## config.mk

```make
export PLATFORM = ihp-sg13g2
export DESIGN_NAME = baudrate
export DESIGN_NICKNAME = d
export VERILOG_FILES = /design/src/rtl/uart_pkg.sv /design/src/rtl/baudrate.sv
export SDC_FILE = /design/constraint.sdc
export NUM_CORES = 1
export LEC_CHECK = 0
export ABC_CLOCK_PERIOD_IN_PS = 1500
export BUFFER_PORTS_ARGS = -buffer_cell sg13g2_buf_2
export CORE_AREA = 24 24 87 90
export CTS_CLUSTER_DIAMETER = 40
export DETAILED_ROUTE_END_ITERATION = 8
export DIE_AREA = 0 0 111 114
export SLEW_MARGIN = 20
export SYNTH_ARGS = -nofsm -noshare
export SYNTH_HDL_FRONTEND = slang
export SYNTH_SLANG_ARGS = --single-unit
```

## constraint.sdc

```tcl
create_clock -name i_clk -period 1.5 [get_ports i_clk]
set_input_delay 0.3 -clock i_clk [delete_from_list [all_inputs] [get_ports i_clk]]
set_output_delay 0.3 -clock i_clk [all_outputs]
set_load 0.02 [all_outputs]
```

## src/rtl/uart_pkg.sv

```systemverilog
// Shared UART timing constants and the rounded baud divisor helper.
// RX/TX blocks reuse baud_div so their timing checks agree with the tick generator.
package uart_pkg;

    localparam int unsigned CLK_FREQ_HZ = 100_000_000;
    localparam int unsigned BAUD_RATE   = 115_200;
    localparam int unsigned OVERSAMPLE  = 16;

    // Round to nearest; a zero tick rate yields 0 so callers can reject it at elaboration.
    function automatic int unsigned baud_div(input longint unsigned clk,
                                             input longint unsigned baud,
                                             input longint unsigned os);
        longint unsigned rate;
        rate = baud * os;
        if (rate == 0) begin
            return 0;
        end
        return int'((clk + rate / 2) / rate);
    endfunction

endpackage

```

## src/rtl/baudrate.sv

```systemverilog
// Free-running oversampling tick generator for the UART.
// Integer mode divides by a rounded constant; fractional mode tracks the exact average rate.
module baudrate #(
    parameter int unsigned CLK_FREQ_HZ = uart_pkg::CLK_FREQ_HZ,
    parameter int unsigned BAUD_RATE   = uart_pkg::BAUD_RATE,
    parameter int unsigned OVERSAMPLE  = uart_pkg::OVERSAMPLE,
    parameter int unsigned FRACTIONAL  = 0
) (
    input  logic i_clk,
    input  logic i_br_rst,
    output logic o_b_tick
);

    localparam int unsigned     DIV = uart_pkg::baud_div(CLK_FREQ_HZ, BAUD_RATE, OVERSAMPLE);
    localparam longint unsigned INC = longint'(BAUD_RATE) * longint'(OVERSAMPLE);

    // A divisor below 2 (or a rate above half the clock) would put ticks on consecutive cycles.
    if (CLK_FREQ_HZ == 0 || BAUD_RATE == 0 || OVERSAMPLE == 0) begin : g_zero_param
        $error("baudrate: CLK_FREQ_HZ, BAUD_RATE and OVERSAMPLE must be non-zero");
    end
    if (FRACTIONAL == 0 && DIV < 2) begin : g_div_too_small
        $error("baudrate: integer divisor %0d is below 2", DIV);
    end
    if (FRACTIONAL != 0 && INC * 2 > longint'(CLK_FREQ_HZ)) begin : g_inc_too_large
        $error("baudrate: tick rate %0d exceeds half the clock", INC);
    end

    logic tick;

    if (FRACTIONAL == 0) begin : g_integer
        localparam int CW = (DIV > 1) ? $clog2(DIV) : 1;
        localparam logic [CW-1:0] LAST = CW'(DIV - 1);

        logic [CW-1:0] count;

        always_ff @(posedge i_clk) begin
            if (i_br_rst) begin
                count <= '0;
                tick  <= 1'b0;
            end else if (count == LAST) begin
                count <= '0;
                tick  <= 1'b1;
            end else begin
                count <= count + CW'(1);
                tick  <= 1'b0;
            end
        end
    end else begin : g_fractional
        localparam int AW = $clog2(longint'(CLK_FREQ_HZ) + INC) + 1;
        localparam logic [AW-1:0] INC_W = AW'(INC);
        localparam logic [AW-1:0] CLK_W = AW'(CLK_FREQ_HZ);

        logic [AW-1:0] acc;
        logic [AW-1:0] sum;

        // Accumulator stays in [0, CLK_FREQ_HZ); each wrap past the clock rate is one tick.
        always_comb begin
            sum = acc + INC_W;
        end

        always_ff @(posedge i_clk) begin
            if (i_br_rst) begin
                acc  <= '0;
                tick <= 1'b0;
            end else if (sum >= CLK_W) begin
                acc  <= sum - CLK_W;
                tick <= 1'b1;
            end else begin
                acc  <= sum;
                tick <= 1'b0;
            end
        end
    end

    assign o_b_tick = tick;

endmodule

```

# Word-level counts from Yosys, hierarchy flattened
# Cells that the tools add are included.
[word_totals]
in_bits = 2
out_inout_bits = 1
word_cells = 6
ff_bits = 7
[op_classes]
muxes = 1
eq_ne = 1
n_reduce_logical = 1
n_addsub = 1
[op_table]
columns = ["cell", "n"]
rows = [
  ["$add 6x1->6 const B", 1],
  ["$eq 6x6->1 const B", 1],
  ["$reduce_or 2->1", 1],
  ["$mux 1", 1],
]

# Depth between registers and ports, before layout
# Gate-level depths: netlist of the first run.
[depth]
word_depth = 2
ltp_mapped = 3
ltp_nobuf = 3

# Worst setup path after synthesis of the first run
# Ideal clock, no wire load.
[synth_timing]
path_type = "flip-flop to flip-flop"
from = "register g_integer.count[0]"
to = "register g_integer.count[5]"
path_slack_ns = 0.831
path_stages_with_launch = 4
period_less_slack_ns = 0.669
required_ns = 1.380
t_arrival_ns = 0.549
setup_ns = 0.120
n_path_buf = 0
cell_sequence = "dfrbpq_1 -> nand3_1 -> or4_1 -> nand3_1"
[synth_via]
elab_chain_len = 2
elab_cells_between_ends = 3
classes_between = "add/sub: 1; eq/ne: 1; reduce/logical: 1"
[synth_lines]
columns = ["item", "line_no", "source"]
rows = [
  ["from (decl)", "baudrate.sv:34", "logic [CW-1:0] count;"],
  ["from (signal assigned)", "baudrate.sv:44", "count <= count + CW'(1);"],
  ["branches (longest 2 deep; another with $add 6x1->6)", "n/a", ""],
]
# Several ways; the timed one is not identified.
# A chain may end at the register's enable or synchronous reset.

# Final worst setup path of the first run
[layout_timing]
from = "register g_integer.count[1]"
to = "register tick (netlist: o_b_tick)"
[layout_via]
elab_chain_len = 2
[layout_lines]
columns = ["item", "line_no", "source"]
rows = [
  ["$eq 6x6->1", "baudrate.sv:40", "end else if (count == LAST) begin"],
  ["$mux 1", "baudrate.sv:40", ""],
  ["to (signal assigned)", "baudrate.sv:39", "tick <= 1'b0;"],
  ["to (signal assigned)", "baudrate.sv:42", "tick <= 1'b1;"],
  ["to (signal assigned)", "baudrate.sv:45", "tick <= 1'b0;"],
  ["to (decl)", "baudrate.sv:28", "logic tick;"],
]
# No other way between the ends.

==> results of run 1 <==
-- placed cells by master, fill, tap and decap left out, drive strengths merged --
master / n
dfrbpq: 7
tiehi: 7
buf: 5
inv: 4
nand3: 3
o21ai: 3
nand2: 3
nor2: 2
xnor2: 2
nor2b: 2
nor3: 2
nand2b: 1
a221oi: 1
nor4: 1
and2: 1
or4: 1
nand3b: 1
xor2: 1
-- worst min path at each step --
stage / to / slack [ns] / cells after the start
final: g_integer.count[0]$_SDFF_PP0_ / 0.32 / 2
after global routing: g_integer.count[0]$_SDFF_PP0_ / 0.31 / 2
after CTS: g_integer.count[0]$_SDFF_PP0_ / 0.31 / 2
after detailed placement: g_integer.count[0]$_SDFF_PP0_ / 0.33 / 1
after global placement: g_integer.count[4]$_SDFF_PP0_ / 0.32 / 2
after floorplan: g_integer.count[4]$_SDFF_PP0_ / 0.29 / 2
-- cell type report --
| class | count | area share, % |
|---|---|---|
| clock inverter | 1 | 0.754 |
| multi-input combinational | 24 | 36.2 |
| tie | 7 | 7.04 |
| timing repair buffer | 2 | 2.51 |
| inverter | 3 | 2.26 |
| clock buffer | 3 | 3.77 |
| sequential | 7 | 47.5 |
-- worst max-delay path, cell delays in order (launching register included) --
cell and delay (ns):
dfrbpq_1 0.23, nand2b_2 0.14, nor4_2 0.15, and2_1 0.13
-- flip-flops by register name (all words and copies together) (netlist names) --
name and cells:
g_integer.count 6, o_b_tick 1
-- power by group through the flow --
stage,logic [W],registers (W),clock network [W]
after global routing,0.0000166,0.000266,0.0000943
after floorplan,0.0000119,0.000267,0
after detailed placement,0.0000150,0.000269,0
after global placement,0.0000142,0.000269,0
after CTS,0.0000150,0.000266,0.0000855
final,0.0000152,0.000266,0.0000820
-- metal layers --
metal   up-vias  track usage (%)
Metal2      106             2.55
Metal4        0                0
Metal3        2             2.13
Metal5        -                0
Metal1      140                -
-- Yosys cell counts --
master / number
nand3b_1: 1
inv_1: 3
and2_1: 1
or4_1: 1
nand2_2: 1
nand2b_2: 1
nand2_1: 2
xor2_1: 1
nor3_1: 2
tiehi: 1
nor4_2: 1
a221oi_1: 1
o21ai_1: 3
xnor2_1: 2
nand3_1: 3
nor2_1: 2
dfrbpq_1: 7
nor2b_1: 2
-- logic make-up after synthesis --
group / Yosys count / synth area share (%)
and+or+nand+nor: 17 / 28.0
buffers and inverters: 3 / 2.60
xor gates and xnor gates: 3 / 6.94
DFF: 7 / 54.6
other: 1 / 1.16
AOI/OAI and AO/OA: 4 / 6.65
-- stage by stage --
| step | util, % | std cells | setup slack [ns] |
|---|---|---|---|
| floorplan | - | 41 | 0.831 |
| global placement | 18.1 | 43 | 0.742 |
| detailed placement | 18.1 | 43 | 0.727 |
| CTS | 19.0 | 47 | 0.703 |
| global route | 19.0 | 47 | 0.654 |
| finish | 19.0 | 47 | 0.721 |
==> key figures, run 1 <==
Status
  – Status: completed

Critical path
  – Reg2reg end: o_b_tick$_SDFF_PP0_
  – Worst setup path start: g_integer.count[1]$_SDFF_PP0_
  – Worst EP arrival: 0.81 ns
  – WP data required: 1.53 ns
  – Crit-path max FO: 7
  – Register-to-Register Setup Slack: 0.72 ns
  – RR Startpoint: g_integer.count[1]$_SDFF_PP0_
  – CP Capture Type: flop
  – Worst reg2reg path depth: 3
  – WS Path Type: reg2reg
  – Worst setup SP type: flop
  – Crit path capture: o_b_tick$_SDFF_PP0_

Drt
  – Metal4 WL: 13 um
  – Top Layer Used: Metal4
  – Avg Vias per Cell: 5.28
  – Final WL: 912 um
  – Detailed Routing Iterations Pass 1: 2
  – Via count: roughly 250
  – DR WL Metal3: approximately 450 um
  – Post-DR wirelength/cell: 19.4 um
  – 1st-iter DRT viols: 6
  – Metal2 WL: around 450 um
  – Drc violations: 0
  – ANT nets after route: 0

Die
  – Width of the chip: around 110 um
  – Tapcell count: 0
  – Die Ht: 114 um
  – Initial Util: 16.5%
  – Std-Cell Rows: 16
  – Core Area: roughly 3800 um^2
  – I/O pin total: 3
  – Full die area: 12700 um^2

Power
  – VDD IR max: 1.79 mV
  – Clock power share: 22.6%
  – Switching Share: 14.8%
  – Reg power frac: 73.2%
  – Pwr Total: about 0.00036 W
  – Leak: 192 nW
  – Pwr Density: between 500 and 600 nW/um^2
  – Comb power frac: under 10%
  – Net Switching: 0.0000536 W
  – P_int: 0.000309 W

Global routing
  – Total grt overflow: 0
  – Total track usage: 1.16%
  – First-pass GRT wire length: 1.44 mm
  – Largest net degree at the start of global routing: 8
  – Initial antenna violation count: 0
  – Number of global-route vias before repair: 235

Finish
  – Register Area: 343 um^2
  – # diodes: 0
  – Multi-input gate area: 261 um^2
  – Share of layout cells above drive strength 1: 17.0%
  – Final-layout fill cell count: 286
  – Final instance area: 722 um^2
  – Final #Nets: 50
  – Area delta synth->final: 15.0%

Clock network
  – Setup bufs post-CTS: 0
  – Max Root-Sink Buffers: 2
  – CTS buffer count: 3
  – Clock latency on the worst-skew pair: 0.15 ns
  – Post_cts resized: 0
  – CTS Hold Bufs: 0
  – Reg clk slew, reported paths: ~0.05 ns
  – Clock Sinks: 7
  – H-Tree Depth: 1
  – Root buf cell: buf_2
  – TritonCTS clock tree: done

Flow run
  – MaxCap Viol Count: 0

Synthesis
  – Synthesized area per cell: 17.9 um^2
  – Yosys Warn Count: 1
  – Register area share after synthesis: 54.6%
  – Synth top area share: 54.6%
  – Mapped Cells: 35
  – Cell taking the most area after synthesis: dfrbpq_1
  – Seq cells post-synth: 7
  – Synth cell types: 18
  – Mapped Area: about 630 um^2
  – Synth area leaders: dfrbpq_1 55%, xnor2_1 4.6%, nand3_1 4.3%

Placement
  – Port Buf Inserts: 2
  – Post-DP Area: 689 um^2
  – HPWL Detailed: 724 um
  – GPL Wtd Cong: approximately 0.47

Timing
  – Setup_tns: 0 ns
  – Minimum hold slack: around 0.32 ns
  – Setup-failing EPs final: 0
  – Final Skew: around 0.003 ns
  – Period Utilization, post-route: 51.9%
  – Post-route minimum period: between 0.7 and 0.8 ns
  – Pins over their fanout limit: 0
  – Final Max Tran Viols: 0
  – Final Hold Vio Count: 0
  – Tightest Pin Transition: 0.175 ns
  – RSZ-0062 raised after global routing: no
  – Fmax: 1280 MHz
  – Rel. slew slack: 93.0%

Worst hold path
  – Hold Crit Start: i_br_rst
  – Hold Crit Class: in2reg
Note: power is estimated with default switching activity, not from simulation.
==> inputs of run 2 (changes only) <==
- ABC_CLOCK_PERIOD_IN_PS: 1500 -> 800
- clock period: 1.5 -> 0.8 ns (I/O delays scaled with it)
==> key figures, run 2 (synthesis results as in run 1) <==
Status
  – Status: completed

Clock network
  – Clock Sinks: 7
  – Max Root-Sink Buffers: 2
  – Root buf cell: buf_2
  – Reg clk slew, reported paths: approximately 0.050 ns
  – H-Tree Depth: 1
  – Clock latency on the worst-skew pair: 0.15 ns
  – Post_cts resized: 0
  – CTS buffer count: 3
  – TritonCTS clock tree: done

Die
  – Tapcell count: 0
  – Full die area: 12700 um^2
  – Core Area: 3800 um^2
  – Std-Cell Rows: 16
  – Initial Util: about 17%
  – Die Ht: 114 um
  – Width of the chip: roughly 110 um
  – I/O pin total: 3

Finish
  – Commonest non-fill, non-tap cells in the layout: 7 x dfrbpq_1, 7 x tiehi, 6 x buf_2
  – Number of flip-flops in the largest register: 6
  – Reg with most FFs: g_integer.count
  – # diodes: 0
  – Final-layout fill cell count: between 200 and 300
  – Register Area: 343 um^2
  – Cell Count, Final, Fillers Out: 50
  – Final core utilization: 19.6%
  – Final #Nets: 53
  – Final instance area: 746 um^2
  – Area delta synth->final: 18.8%
  – Multi-input gate area: 261 um^2
  – Share of layout cells above drive strength 1: 18.0%

Drt
  – Via count: roughly 260
  – Avg Vias per Cell: 5.26
  – Metal4 WL: 5 um
  – Metal2 WL: 418 um
  – 1st-iter DRT viols: 29
  – Drc violations: 0
  – DR WL Metal3: 414 um
  – Detailed Routing Iterations Pass 1: 3
  – Post-DR wirelength/cell: 16.8 um
  – Final WL: 838 um
  – ANT nets after route: 0

Critical path
  – Worst setup SP type: flop
  – Worst EP arrival: 0.78 ns
  – CP Capture Type: flop
  – WS Path Type: reg2reg
  – Crit-path max FO: 6
  – Register-to-Register Setup Slack: 0.05 ns
  – WP data required: 0.84 ns

Power
  – Net Switching: a little over 0.0001 W
  – Clock power share: 22.7%
  – VDD IR max: 4.32 mV
  – Pwr Total: 0.000685 W
  – Pwr Density: 919 nW/um^2
  – Reg power frac: 72.3%
  – Leak: 191 nW
  – Switching Share: 15.0%
  – P_int: 0.000582 W
  – Comb power frac: 5.1%

Placement
  – HPWL Detailed: around 660 um
  – Port Buf Inserts: 2
  – Post-DP Area: 704 um^2
  – Dpl cells: 45
  – GPL Wtd Cong: ~0.47

Timing
  – Post-route minimum period: 0.747 ns
  – Final Hold Vio Count: 0
  – Fmax: 1340 MHz
  – Final Skew: 0.00198 ns
  – Tightest Pin Transition: roughly 0.12 ns
  – Rel. slew slack: about 95%
  – Final Max Tran Viols: 0
  – Pins over their fanout limit: 0
  – Setup-failing EPs final: 0
  – Period Utilization, post-route: 93.4%
  – Setup_tns: 0 ns

Flow run
  – MaxCap Viol Count: 0

Worst hold path
  – Hold Crit Class: in2reg

Global routing
  – Total grt overflow: 0
  – Initial antenna violation count: 0
  – Largest net degree at the start of global routing: 8
  – Number of global-route vias before repair: 262
  – Total track usage: roughly 1.1%
  – First-pass GRT wire length: 1.48 mm
==> run 2: changes by cell type in the layout (fill, tap and decap cells not counted), sizes merged <==
cell	before	now
buf	5	8
==> run 2: final cells by class <==
cell class	count	share of cell area (%)
inverter	3	2.19
timing repair buffer	5	5.60
sequential	7	46.0
clock buffer	3	3.65
clock inverter	1	0.730
tie	7	6.81
multi-input combinational	24	35.0
==> run 2: stage by stage <==
| stage | worst slack, ns | hold WS [ns] |
|---|---|---|
| after floorplan | 0.131 | 0.213 |
| after global placement | 0.0834 | 0.319 |
| after detailed placement | 0.0780 | 0.323 |
| after CTS | 0.0502 | 0.184 |
| after global routing | -0.0138 | 0.190 |
| final | 0.0530 | 0.182 |
==> run 2: worst max-delay path, stage by stage (launching register included) <==
cell and delay (ns):
dfrbpq_1 0.21, nand2b_2 0.13, nor4_2 0.14, buf_2 0.11
nor3_1 0.04
==> run 2: per-layer routing <==
layer	vias up	global-route usage (%)	part of all wire, %
Metal1	148	-	-
Metal2	111	2.39	50
Metal3	4	2.13	49
Metal4	0	0	0.60
Metal5	-	0	0
==> run 2: path summary, 6_finish.rpt <==
check	cells after the start	end	start
min	2	g_integer.count[0]$_SDFF_PP0_	i_br_rst
min reg2reg	2	g_integer.count[4]$_SDFF_PP0_	g_integer.count[4]$_SDFF_PP0_
max	4	g_integer.count[1]$_SDFF_PP0_	g_integer.count[1]$_SDFF_PP0_
max reg2reg	4	g_integer.count[1]$_SDFF_PP0_	g_integer.count[1]$_SDFF_PP0_
==> run 2: power groups by stage <==
stage	registers [W]	clock network (W)	logic, W
floorplan	0.000502	0	0.0000223
global placement	0.000501	0	0.0000336
detailed placement	0.000501	0	0.0000343
CTS	0.000495	0.000159	0.0000347
global route	0.000495	0.000178	0.0000394
finish	0.000495	0.000155	0.0000347
==> run 2: repair_timing <==
action                                  4_1_cts  5_1_grt
endpoints found under the setup margin        0        2
setup buffers                                 0        1
hold buffers                                  0        0
